[src/rtl/ft245_tx_arbiter.sv]
// ============================================================================
// ft245_tx_arbiter
// ----------------------------------------------------------------------------
// Shares the FT245 asynchronous-FIFO write port between N_SRC byte-stream
// requesters. A requester is picked by round-robin arbitration. It then sends
// a burst of at most BURST_MAX bytes before the arbiter picks again. Each byte
// is written with one registered wr_n low strobe, and only when txe_n reports
// that the FIFO has space.
//
// Per-byte sequence inside a burst: WAIT_TXE -> STROBE -> HOLD. This takes
// 3 cycles per byte. One IDLE cycle separates consecutive grants.
//
// Parameters:
//   N_SRC      number of requesters (2..8)
//   IDW        width of grant_id, equal to clog2(N_SRC)
//   BURST_MAX  maximum bytes per grant (1..255)
//
// Ports:
//   clock_in   system clock, rising edge
//   reset_n    asynchronous active-low reset
//   txe_n      FT245 TX-FIFO-full flag (low = space), synchronous to clock_in
//   data_out   FT245 data bus (registered)
//   wr_n       FT245 write strobe, active low (registered)
//   src_valid  per-source byte available
//   src_data   per-source byte, source k at [8k+7:8k]
//   src_ready  per-source accept (combinational). A byte transfers on the
//              clock edge where src_valid and src_ready are both high.
//   grant_id   index of the currently granted source (registered)
//   busy       high whenever the arbiter is not in IDLE
//
// Build option:
//   ARB_FIXED_PRIORITY_EN  When this macro is defined, IDLE grants the
//                          lowest-index valid source (source 0 has the
//                          highest priority) and ignores the last grant.
//                          When it is undefined, arbitration is round-robin.
// ============================================================================
module ft245_tx_arbiter #(
    parameter int N_SRC     = 4,
    parameter int IDW       = 2,
    parameter int BURST_MAX = 16
) (
    input  logic                 clock_in,
    input  logic                 reset_n,
    input  logic                 txe_n,
    output logic [7:0]           data_out,
    output logic                 wr_n,
    input  logic [N_SRC-1:0]     src_valid,
    input  logic [8*N_SRC-1:0]   src_data,
    output logic [N_SRC-1:0]     src_ready,
    output logic [IDW-1:0]       grant_id,
    output logic                 busy
);

    typedef enum logic [1:0] {
        IDLE     = 2'd0,
        WAIT_TXE = 2'd1,
        STROBE   = 2'd2,
        HOLD     = 2'd3
    } state_t;

    state_t         state_q,      state_d;
    logic [IDW-1:0] grant_id_q,   grant_id_d;
    logic [IDW-1:0] last_grant_q, last_grant_d;
    logic [7:0]     burst_cnt_q,  burst_cnt_d;
    logic [7:0]     data_out_q,   data_out_d;
    logic           wr_n_q,       wr_n_d;

    // Split the packed data bus into one byte lane per source.
    logic [7:0] src_byte [N_SRC];

    for (genvar gi = 0; gi < N_SRC; gi++) begin : g_src
        assign src_byte[gi]  = src_data[8*gi +: 8];
        // Only the granted source can see ready, and only while waiting
        // for FIFO space.
        assign src_ready[gi] = (state_q == WAIT_TXE) && (grant_id_q == IDW'(gi))
                               && !txe_n && src_valid[gi];
    end

    logic       sel_valid;
    logic [7:0] sel_byte;
    assign sel_valid = src_valid[grant_id_q];
    assign sel_byte  = src_byte[grant_id_q];

    // ------------------------------------------------------------------
    // Arbitration pick
    // ------------------------------------------------------------------
    logic           pick_found;
    logic [IDW-1:0] pick_idx;
    logic [IDW-1:0] cand;
    logic [IDW:0]   cand_sum;

    always_comb begin
        pick_found = 1'b0;
        pick_idx   = '0;
        cand       = '0;
        cand_sum   = '0;
`ifdef ARB_FIXED_PRIORITY_EN
        // The scan runs from the highest index down, so the last hit is
        // the lowest-index valid source.
        for (int i = N_SRC - 1; i >= 0; i--) begin
            cand = IDW'(i);
            if (src_valid[cand]) begin
                pick_found = 1'b1;
                pick_idx   = cand;
            end
        end
`else
        // The search starts one past the last grant and wraps modulo
        // N_SRC. One extra bit of width keeps the wrap correct even when
        // N_SRC is not a power of two.
        for (int i = 1; i <= N_SRC; i++) begin
            cand_sum = {1'b0, last_grant_q} + (IDW+1)'(i);
            if (cand_sum >= (IDW+1)'(N_SRC)) begin
                cand_sum = cand_sum - (IDW+1)'(N_SRC);
            end
            cand = cand_sum[IDW-1:0];
            if (!pick_found && src_valid[cand]) begin
                pick_found = 1'b1;
                pick_idx   = cand;
            end
        end
`endif
    end

    // ------------------------------------------------------------------
    // Next-state logic
    // ------------------------------------------------------------------
    always_comb begin
        state_d      = state_q;
        grant_id_d   = grant_id_q;
        last_grant_d = last_grant_q;
        burst_cnt_d  = burst_cnt_q;
        data_out_d   = data_out_q;
        wr_n_d       = 1'b1;

        case (state_q)
            IDLE: begin
                if (pick_found) begin
                    grant_id_d  = pick_idx;
                    burst_cnt_d = 8'd0;
                    state_d     = WAIT_TXE;
                end
            end

            WAIT_TXE: begin
                if (!sel_valid) begin
                    // The source has gone quiet, so the burst ends even if
                    // no byte was sent.
                    last_grant_d = grant_id_q;
                    state_d      = IDLE;
                end else if (!txe_n) begin
                    data_out_d = sel_byte;
                    wr_n_d     = 1'b0;
                    state_d    = STROBE;
                end
            end

            STROBE: begin
                // The write is committed at this point, so txe_n is
                // ignored here.
                burst_cnt_d = burst_cnt_q + 8'd1;
                state_d     = HOLD;
            end

            HOLD: begin
                // wr_n stays high for one cycle so the FT245 can update
                // txe_n before the next byte.
                if ((burst_cnt_q == 8'(BURST_MAX)) || !sel_valid) begin
                    last_grant_d = grant_id_q;
                    state_d      = IDLE;
                end else begin
                    state_d = WAIT_TXE;
                end
            end

            default: state_d = IDLE;
        endcase
    end

    // ------------------------------------------------------------------
    // State registers
    // ------------------------------------------------------------------
    always_ff @(posedge clock_in or negedge reset_n) begin
        if (!reset_n) begin
            state_q      <= IDLE;
            grant_id_q   <= '0;
            // Start the last grant at N_SRC-1 so that source 0 wins first.
            last_grant_q <= IDW'(N_SRC - 1);
            burst_cnt_q  <= 8'd0;
            data_out_q   <= 8'd0;
            wr_n_q       <= 1'b1;
        end else begin
            state_q      <= state_d;
            grant_id_q   <= grant_id_d;
            last_grant_q <= last_grant_d;
            burst_cnt_q  <= burst_cnt_d;
            data_out_q   <= data_out_d;
            wr_n_q       <= wr_n_d;
        end
    end

    assign data_out = data_out_q;
    assign wr_n     = wr_n_q;
    assign grant_id = grant_id_q;
    assign busy     = (state_q != IDLE);

endmodule

[config.mk]
export PLATFORM = ihp-sg13g2
export DESIGN_NAME = ft245_tx_arbiter
export DESIGN_NICKNAME = d
export VERILOG_FILES = /design/src/rtl/ft245_tx_arbiter.sv
export SDC_FILE = /design/constraint.sdc
export NUM_CORES = 1
export LEC_CHECK = 0
export BUFFER_PORTS_ARGS = -buffer_cell sg13g2_buf_2
export CORE_MARGIN = 22
export CORE_UTILIZATION = 30
export DETAILED_ROUTE_END_ITERATION = 7
export PLACE_DENSITY_LB_ADDON = 0.3
export SLEW_MARGIN = 5
export SYNTH_ARGS = -nofsm -noshare
export SYNTH_HDL_FRONTEND = slang
export SYNTH_SLANG_ARGS = --single-unit
[constraint.sdc]
create_clock -name clock_in -period 1.4 [get_ports clock_in]
set_clock_uncertainty 0.2 [all_clocks]
set_input_delay 0.21 -clock clock_in [delete_from_list [all_inputs] [get_ports clock_in]]
set_output_delay 0.21 -clock clock_in [all_outputs]
set_load 0.05 [all_outputs]
Yosys cells after proc, flatten, opt, wreduce, memory -nomap -nowiden
Cells that the tools add are included.

Register bits after elaboration: 23. Latch bits: 0. RAM bits: 0. Bits in read-only memories: 0. Memories kept: 0.

Add/sub/neg operators: 9. Multiply operators: 0. Divide/modulo/power cells: 0. $lt $le $gt $ge: 10. Equal/unequal tests: 11. Shift-type cells: 0. Mux-type cells: 38. Bitwise logic cells: 2. Reductions and logical operators: 31.

Operators by type and width (count): 2-bit two-way mux (13); 8-bit two-way mux (3); 8-bit binary-select mux with 2-bit select (1); 8-bit case mux with 2 select lines (1); 3-bit >= comparator, second input constant (5); 1-bit logical AND (15); 2-bit by 3-bit less-than comparator with 1-bit output, second input constant (5); 1-bit two-way mux (13); 1-bit binary-select mux with 2-bit select (5); 8-bit by 1-bit adder with 8-bit output, second input constant (1); 2-bit equality test, second input constant (4); 8-bit by 5-bit equality test with 1-bit output, second input constant (1); 2-bit case mux with 4 select lines (1); 2-bit by 1-bit subtractor with 2-bit output, second input constant (4); 2-bit by 2-bit adder with 3-bit output, second input constant (2); 2-bit != test, second input constant (3); 2-bit AND reduction (3); 3-bit AND reduction (2); 2-bit nonzero test (3); 1-bit zero test (5); 2-bit by 1-bit equality test with 1-bit output, second input constant (2); 2-bit zero test (2); 2-bit case mux with 2 select lines (1); 2-bit by 1-bit adder with 3-bit output, second input constant (1); other kinds (5) (5).

Depth between registers and ports, before layout
Gate-level depths: netlist of the first run.

Depth after elaboration: 17. Gate-level depth with buffers: 6. Depth with buffers taken out: 4.

Least setup slack after synthesis of the first run
Ideal clock, no wire load.

Path type: flip-flop to output port. Start point: reg grant_id_q[0] (netlist: grant_id[0]). End point: out src_ready[0]. Data arrival time: 1.134 ns. Path slack: -0.144 ns. Cell stages (with the launch flop): 4. Path through: dfrbpq_1 > buf_16 > buf_1 > nor3_1.

Cells in the longest elaborated chain, start to end: 4.

Ends and longest elaborated chain: start: declaration (line 62) `logic [IDW-1:0] grant_id_q, grant_id_d;`; start signal: assignment (line 194) `grant_id_q <= grant_id_d;`; 2-bit zero test (line 75) `assign src_ready[gi] = (state_q == WAIT_TXE) && (grant_id_q == IDW'(gi))`; 1-bit logical AND (line 75); 1-bit logical AND (2 in a row) (line 76) `&& !txe_n && src_valid[gi];`; end: declaration (line 49) `output logic [N_SRC-1:0] src_ready,`.

Every way passes these cells.

Final worst setup path of the first run
Start point: reg state_q[0]. End point: out src_ready[1].

Cells in the longest elaborated chain, start to end: 4.

Ends and longest elaborated chain: start: declaration (line 61) `state_t state_q, state_d;`; start signal: assignment (line 193) `state_q <= state_d;`; 2-bit by 1-bit equality test with 1-bit output (line 75); 1-bit logical AND (line 75); 1-bit logical AND (2 in a row) (line 76).

Every way passes these cells.

==> out/qor.csv, run 1 <==
stage,metric,value,unit
power_and_ir_drop,leakage,0.346,µW
sta,rsz0062_at_grt,no,
route,dr_wl_metal4,15,µm
global_routing,grt_start_max_net_pins,9,
global_routing,grt_usage,4.11,%
synthesis,synth_area,0.00261,mm²
cells_and_area,layout_commonest_cell,buf_2,
route,wl_metal2,2780,µm
synthesis,syn_nets,169,
clock_network,htree_levels,2,
sta,post-route-period-util,95.1,%
clock_network,insertion_delay,190,ps
sta,tightestPinTransition,179,ps
route,vias,1194,
flow_run,drv_cap,0,
synthesis,synthFlopType,dfrbpq_1,
sta,setup_viol,0,
clock_network,cts.sinks,23,
power_and_ir_drop,total_power,3080,µW
synthesis,synth_seq_cells,23,
floorplan,ios,55,
floorplan,nWellTaps,0,
route,viasPerCell,6.00,
power_and_ir_drop,power_density,952,mW/mm²
global_routing,antenna_found_initial,0,
synthesis,ys.warnings.count,1,
cells_and_area,fin_util,38.3,%
floorplan,die_area,0.0189,mm²
global_routing,grt_pass1_vias,1278,
worst_setup_path,start_kind,register,
sta,hold_violations,0,
sta,period_needed,1330,ps
worst_setup_path,path_class,reg2out,
placement,dp.cells,189,
synthesis,avgSynthCellArea,20.1,µm²
sta,max_freq,751,MHz
clock_network,cts_tree,built,
cells_and_area,layoutNonFillerInstCount,199,
floorplan,dieWidth,137,µm
worst_setup_path,crit_slowest_cell,dfrbpq_2,
synthesis,synth-seq-area-share,43.1,%
cells_and_area,drive_above_1_share,37.7,%
route,drtPass1Iterations,2,
power_and_ir_drop,ir_drop,0.00914,V
worst_hold_path,hold_path_class,in2async,
cells_and_area,area_growth,23.8,%
floorplan,fp.dieH,137,µm
sta,max_slew_margin,92.9,%
route,drc,0,
route,metal3WireLength,2870,µm
floorplan,start_util,30.9,%
route,drt-total-wl,5670,µm
clock_network,ctsLongestPathBuffers,2,
synthesis,netlist_instances,130,
route,ant_nets,0,
cells_and_area,diodes,0,
placement,io_buffers,54,
synthesis,ys_types,27,
worst_setup_path,crit_path_cell_trace,nor2b_2 > nor2b_2 > nand2_2 > nor2_2 > buf_8,
floorplan,placementRows,24,
clock_network,cts_buffers,5,
worst_setup_path,slowest_delay,200,ps
worst_setup_path,worst_ep_arrival_time,920,ps
cells_and_area,final_cell_mix,"buf_2 (54), dfrbpq_1 (21), mux2_1 (16)",
sta,tns,0,ps
route,routed.top_layer,Metal4,
worst_setup_path,cp_max_fo,3,
clock_network,root_buffer,buf_4,
worst_setup_path,cp-end-kind,primary output,
status,outcome,finished clean,
placement,dpl.hpwl,4730,µm
route,drt-initial-drc-count,46,
sta,fanout_violations,0,
placement,gp_congestion,0.585,
cells_and_area,nets,237,
global_routing,grt_pass1_wl,8630,µm
sta,report.final.slew_viol_count,0,
clock_network,path_clk_slew,50,ps
worst_setup_path,required,990,ps
global_routing,gr-total-overflow,0,
worst_setup_path,worst_path_most_repeated_cell,nor2b_2,
floorplan,core,0.00845,mm²
route,wire_per_inst,28.5,µm
sequential cells by signal, indices dropped and copies added (netlist names):
register / flops
burst_cnt_q: 8
data_out: 8
grant_id: 2
last_grant_q: 2
state_q: 2
wr_n: 1
worst paths after layout:
path,cells after the start,to,start,slack (ps)
worst max-delay path,5,src_ready[1],state_q[0],70
worst min-delay path,1,state_q[0],reset_n,60
worst max register to register,4,data_out[7],grant_id[0],190
worst min register to register,1,data_out[4],data_out[4],120
max in group asynchronous,2,data_out[4],reset_n,710
min in group clock_in,3,state_q[0],txe_n,80
synth_stat cells (3+ instances only):
library cell / number / share of area (%)
mux4_1: 9 / 13
nor3_1: 6 / 2.1
o21ai_1: 4 / 1.4
nand4_1: 4 / 1.7
nand2b_1: 4 / 1.4
nor2_1: 7 / 1.9
a22oi_1: 5 / 2.1
a21o_1: 7 / 3.4
nand3_1: 3 / 1.0
nor2b_1: 3 / 1.0
nand2_1: 11 / 3.1
dfrbpq_1: 23 / 43
inv_1: 9 / 1.9
mux2_1: 16 / 11
buf_8: 3 / 2.7
logic make-up (layout without fill, tap and decap cells):
kind of cell    after synthesis  in the layout  synth area share [%]
mux                          25             25                  24.2
simple gates                 48             48                  17.6
buf+inv                      15             84                  6.94
compound gates               19             19                  8.12
flops                        23             23                  43.1
what timing repair did:
item,4_1_cts,5_1_grt
setup buffers,0,2
gates resized for setup,4,5
endpoints found under the setup margin,2,3
pin swaps,0,1
hold buffers,0,0
routing by layer:
layer	track usage, %	vias to the layer above
Metal1	-	638
Metal2	9.33	549
Metal3	7.34	7
Metal4	0	0
Metal5	0	-
critical path: cells and delay by family (launching register included):
family / cells / cell delay [ps]
flops: 1 / 200
simple gates: 4 / 430
buf+inv: 1 / 110
cell type report:
cell class	instances	area (µm²)
timing repair buffer	67	648
sequential	23	1130
multi-input combinational	92	1320
inverter	9	49.0
clock inverter	1	5.44
clock buffer	7	87.1
fill	530	5210
power breakdown:
group	internal [µW]	total [µW]	switching, µW
clock	150	301	151
combinational	719	1440	726
sequential	1210	1340	127
total	2080	3080	1000
through the flow:
step | cell area [µm²] | setup WS (ps) | hold WS (ps)
after floorplan | 2620 | -60.3 | 107
after global placement | 3080 | 155 | 109
after detailed placement | 3080 | 142 | 110
after CTS | 3200 | 0.838 | 57.5
after global routing | 3240 | 11.5 | 55.9
final | 3240 | 67.9 | 57.3
Note: power is estimated with default switching activity, not from simulation.
==> inputs of run 2 (changes only) <==
CORE_UTILIZATION = 35   (was 30)
==> run 2 against run 1 <==
Compared with the run above:
- critical path depth stayed put
- setup slack better by 5.8 ps
- power is 1.3% lower
- flip-flop and latch count stayed put
- via count is 3.4% higher
- clock power hardly changed
- final area is 1.5% lower
- sequential share of layout area is 0.54 points higher
- combinational power is 3% lower
- die area is 9.8% lower
- clock-buffer cell count stayed put
- critical path type unchanged
- largest power group unchanged
==> out/qor.csv, run 2 (synthesis results as in run 1) <==
stage,metric,value,unit,change
route,vias,1234,,+3.4%
floorplan,dieWidth,130,µm,-5.0%
global_routing,grt_usage,4.89,%,+0.78 points
clock_network,cts_hold_buf,0,,unchanged
status,outcome,finished clean,,
global_routing,grt_pass1_wl,9170,µm,+6.3%
cells_and_area,diodes,0,,unchanged
sta,setup_viol,0,,unchanged
cells_and_area,layout_commonest_cell,buf_2,,
clock_network,root_buffer,buf_4,,
placement,gp_congestion,0.533,,-8.9%
route,drt-total-wl,6000,µm,+5.7%
route,dr_wl_metal4,91,µm,+510%
global_routing,grt_pass1_vias,1281,,+0.23%
clock_network,cts_tree,built,,
worst_hold_path,hold_path_class,in2async,,
cells_and_area,seqCellArea,0.00113,mm²,unchanged
sta,whs,43.6,ps,-13.7 ps
sta,tns,0,ps,unchanged
floorplan,ios,55,,unchanged
route,metal3WireLength,2200,µm,-23%
placement,io_buffers,54,,unchanged
clock_network,path_clk_slew,50,ps,about the same
power_and_ir_drop,power_density,954,mW/mm²,+0.21%
worst_setup_path,cp-end-kind,primary output,,
cells_and_area,drive_above_1_share,36.9,%,-0.82 points
sta,rsz0062_at_grt,no,,
route,viasPerCell,6.23,,+3.9%
power_and_ir_drop,ir_drop,0.00966,V,+5.8%
floorplan,nWellTaps,0,,unchanged
power_and_ir_drop,leakage,0.265,µW,-23%
worst_setup_path,cp_max_fo,6,,+3
floorplan,core,0.00715,mm²,-15%
sta,period_needed,1330,ps,-5.80 ps
clock_network,insertion_delay,190,ps,about the same
clock_network,ctsLongestPathBuffers,2,,unchanged
worst_setup_path,start_kind,register,,
floorplan,placementRows,22,,-8.3%
route,drc,0,,unchanged
cells_and_area,n_fill_cell,429,,-19%
sta,max_slew_margin,91.2,%,-1.7 points
global_routing,grt_start_max_net_pins,9,,unchanged
floorplan,start_util,36.6,%,+5.6 points
global_routing,gr-total-overflow,0,,unchanged
cells_and_area,final_cell_mix,"buf_2 (54), dfrbpq_1 (21), mux2_1 (16)",,
clock_network,cts_buffers,5,,unchanged
worst_setup_path,required,990,ps,about the same
sta,fanout_violations,0,,unchanged
floorplan,fp.dieH,130,µm,-5.0%
route,drt-initial-drc-count,103,,+120%
flow_run,drv_cap,0,,unchanged
sta,report.final.slew_viol_count,0,,unchanged
route,ant_nets,0,,unchanged
placement,dpl.hpwl,4960,µm,+4.8%
sta,hold_violations,0,,unchanged
floorplan,die_area,0.0170,mm²,-9.8%
cells_and_area,area_growth,21.9,%,
worst_setup_path,path_class,reg2out,,
global_routing,antenna_found_initial,0,,unchanged
sta,max_freq,754,MHz,+0.44%
sta,tightestPinTransition,221,ps,+42.4 ps
cells_and_area,nets,236,,-0.42%
sta,post-route-period-util,94.7,%,-0.41 points
route,wl_metal2,3710,µm,+33%
worst_setup_path,worst_ep_arrival_time,920,ps,about the same
cells_and_area,multi_input_area,0.00132,mm²,unchanged
clock_network,cts.sinks,23,,unchanged
route,drtPass1Iterations,4,,+2
route,wire_per_inst,30.3,µm,+6.2%
clock_network,htree_levels,2,,unchanged
==> run 2: report_power, final <==
part,internal [µW],switching [µW]
combinational,686,708
clock,150,152
sequential,1210,136
total,2040,997
==> run 2: timing repair <==
| item | in CTS | in global routing |
|---|---|---|
| pin swaps | 0 | 0 |
| setup buffers | 0 | 1 |
| endpoints found under the setup margin | 3 | 3 |
| gates resized for setup | 2 | 4 |
==> run 2: final timing paths <==
kind | startpoint | endpoint | slack [ps] | cells past startpoint
max | state_q[1] | src_ready[3] | 70 | 5
min | reset_n | burst_cnt_q[0] | 40 | 1
max reg2reg | state_q[1] | data_out[6] | 170 | 6
min reg2reg | data_out[5] | data_out[5] | 120 | 1
max in group asynchronous | reset_n | data_out[1] | 660 | 2
min in group clock_in | txe_n | state_q[0] | 70 | 3
==> run 2: routing by layer <==
metal | vias up | global-route usage, % | part of all wire (%)
Metal3 | 15 | 6.58 | 37
Metal2 | 577 | 14.0 | 62
Metal4 | 0 | 0 | 1.5
Metal1 | 642 | - | -
Metal5 | - | 0 | 0
==> run 2: metrics by stage <==
step / total power (µW) / std cells / instance area (µm²) / util, % / worst slack, ps
finish: 3040 / 198 / 3190 / 44.6 / 73.7
global route: 3200 / 198 / 3190 / 44.6 / 5.23
CTS: 3050 / 197 / 3160 / 44.3 / 4.58
detailed placement: 2740 / 189 / 3060 / 42.9 / 142
global placement: 2710 / 189 / 3060 / 42.9 / 164
floorplan: 2500 / 130 / 2620 / - / -60.3
==> run 2: final cells by class <==
| type | count | share of cell area [%] |
|---|---|---|
| clock inverters | 1 | 0.171 |
| inverters | 9 | 1.54 |
| multi-input cells | 92 | 41.3 |
| repair buffers | 66 | 18.8 |
| clock buffers | 7 | 2.73 |
| flip-flops and latches | 23 | 35.5 |
==> run 2: worst max-delay path: stages (launching register included) <==
cell      delay, ps
dfrbpq_1        230
nor2b_2          80
nor2b_2         130
nand2_2          80
nor2_2           70
buf_4           140
==> inputs of run 3 (changes only) <==
CAP_MARGIN = 20   (was default)
clock period = 1.45 ns   (was 1.4 ns; I/O delays follow)
==> run 3 against run 2 <==
Compared with the run above:
- final area decreased by 0.63%
- clock power decreased by 12%
- critical endpoint is now src_ready[0]
- setup slack got worse by 12 ps
==> out/qor.csv, run 3 (synthesis results as in run 1) <==
stage,metric,value,unit,change
power_and_ir_drop,ir_drop,0.00797,V,-18%
floorplan,core,0.00715,mm²,unchanged
route,vias,1195,,-3.2%
sta,max_freq,720,MHz,
worst_setup_path,cp_max_fo,8,,+2
clock_network,cts.sinks,23,,unchanged
floorplan,fp.dieH,130,µm,unchanged
worst_setup_path,cp-end-kind,primary output,,
sta,tightestPinTransition,235,ps,+13.8 ps
sta,period_needed,1390,ps,
route,ant_nets,0,,unchanged
power_and_ir_drop,intPower,1950,µW,-4.4%
worst_setup_path,crit_slowest_cell,dfrbpq_2,,
clock_network,cts_buffers,5,,unchanged
placement,io_buffers,54,,unchanged
power_and_ir_drop,power_density,917,mW/mm²,-3.9%
route,metal3WireLength,2220,µm,+1.0%
clock_network,root_buffer,buf_4,,
floorplan,ios,55,,unchanged
cells_and_area,final_cell_mix,"buf_2 (52), dfrbpq_1 (22), mux2_1 (16)",,
global_routing,antenna_found_initial,0,,unchanged
power_and_ir_drop,pwr-share-comb,46.0,%,+0.2 points
route,dr_wl_metal4,170,µm,+87%
sta,setup_viol,0,,unchanged
power_and_ir_drop,leakage,0.265,µW,+0.17%
power_and_ir_drop,clkPwrFrac,9.2,%,-0.8 points
sta,whs,59.9,ps,+16.2 ps
global_routing,gr-total-overflow,0,,unchanged
sta,rsz0062_at_grt,no,,
route,viasPerCell,6.13,,-1.7%
clock_network,ctsLongestPathBuffers,2,,unchanged
floorplan,start_util,36.6,%,unchanged
sta,max_slew_margin,90.6,%,-0.55 points
clock_network,path_clk_slew,50,ps,about the same
power_and_ir_drop,seqPwrFrac,44.8,%,+0.6 points
worst_hold_path,hold_path_class,in2async,,
global_routing,grt_pass1_vias,1276,,-0.39%
placement,dpl.hpwl,4940,µm,-0.42%
worst_setup_path,start_kind,register,,
cells_and_area,drive_above_1_share,36.4,%,-0.46 points
global_routing,grt_pass1_wl,9120,µm,-0.62%
sta,fanout_violations,0,,unchanged
route,drt-initial-drc-count,77,,-25%
clock_network,htree_levels,2,,unchanged
worst_setup_path,path_class,reg2out,,
status,outcome,finished clean,,
clock_network,cts_tree,built,,
worst_setup_path,worst_ep_arrival_time,970,ps,+50 ps
route,drc,0,,unchanged
floorplan,placementRows,22,,unchanged
clock_network,insertion_delay,190,ps,about the same
cells_and_area,nets,235,,-0.42%
route,wire_per_inst,30.3,µm,about the same
global_routing,grt_start_max_net_pins,9,,unchanged
cells_and_area,area_growth,21.2,%,
placement,gp_congestion,0.532,,-0.23%
cells_and_area,layout_commonest_cell,buf_2,,
floorplan,die_area,0.0170,mm²,unchanged
power_and_ir_drop,switchingPower,951,µW,-4.6%
worst_setup_path,slowest_delay,230,ps,about the same
sta,tns,0,ps,unchanged
flow_run,drv_cap,0,,unchanged
route,drtPass1Iterations,4,,unchanged
sta,hold_violations,0,,unchanged
route,drt-total-wl,5900,µm,-1.6%
sta,post-route-period-util,95.8,%,
floorplan,dieWidth,130,µm,unchanged
cells_and_area,diodes,0,,unchanged
route,wl_metal2,3510,µm,-5.2%
floorplan,nWellTaps,0,,unchanged
worst_setup_path,crit_path_cell_trace,nor2b_2 > nand2b_1 > nor3_1 > buf_2,,
sta,report.final.slew_viol_count,0,,unchanged
worst_setup_path,required,1030,ps,+40 ps
power_and_ir_drop,netSwitchingFraction,32.7,%,-0.036 points
global_routing,grt_usage,4.87,%,-0.023 points
[run 3: final cells by class]
cell class              instances  area [µm²]
clock buffers                   5        72.6
clock inverters                 1        5.44
fillers                       440        3980
inverters                       9        49.0
multi-input cells              92        1320
flip-flops and latches         23        1130
repair buffers                 65         595
[run 3: critical path: cells and delay by family (launching register included)]
kind | cells | cell delay [ps]
DFF | 1 | 230
buffers and inverters | 1 | 190
and+or+nand+nor | 3 | 360
[run 3: timing repair]
item,4_1_cts,5_1_grt
cloned,0,0
setup buffers,0,1
resized for setup,1,4
hold buffers,0,0
endpoints found under the setup margin,2,3
[run 3: final timing paths]
path                              from             end  slack, ps  depth (start not counted)
max                         state_q[0]    src_ready[0]         60                          4
min                            reset_n  burst_cnt_q[3]         60                          1
max reg2reg                 state_q[0]     data_out[3]        160                          6
min reg2reg                data_out[3]     data_out[3]        120                          1
max in group asynchronous      reset_n     data_out[1]        690                          2
min in group clock_in            txe_n      state_q[0]        110                          3
[run 3: per-stage QoR]
stage	cells	area, µm²	setup slack [ps]	total power [µW]	utilization (%)
floorplan	130	2620	-101	2410	-
CTS	194	3140	14.4	2920	43.9
global route	195	3170	2.19	3060	44.3
global placement	188	3060	165	2610	42.8
finish	195	3170	61.3	2900	44.3
detailed placement	188	3060	153	2640	42.8
[run 3: metal layers]
| layer | track usage [%] | share of wire, % | up-vias |
|---|---|---|---|
| Metal5 | 0 | 0 | - |
| Metal4 | 0 | 2.9 | 0 |
| Metal3 | 6.68 | 38 | 18 |
| Metal2 | 13.7 | 60 | 544 |
| Metal1 | - | - | 633 |
[run 3: power groups by stage]
stage                     clock (µW)  sequential [µW]  combinational, µW
after floorplan                    0             1500                909
after global placement             0             1300               1310
after detailed placement           0             1310               1320
after CTS                        285             1300               1330
after global routing             309             1320               1430
final                            267             1300               1340
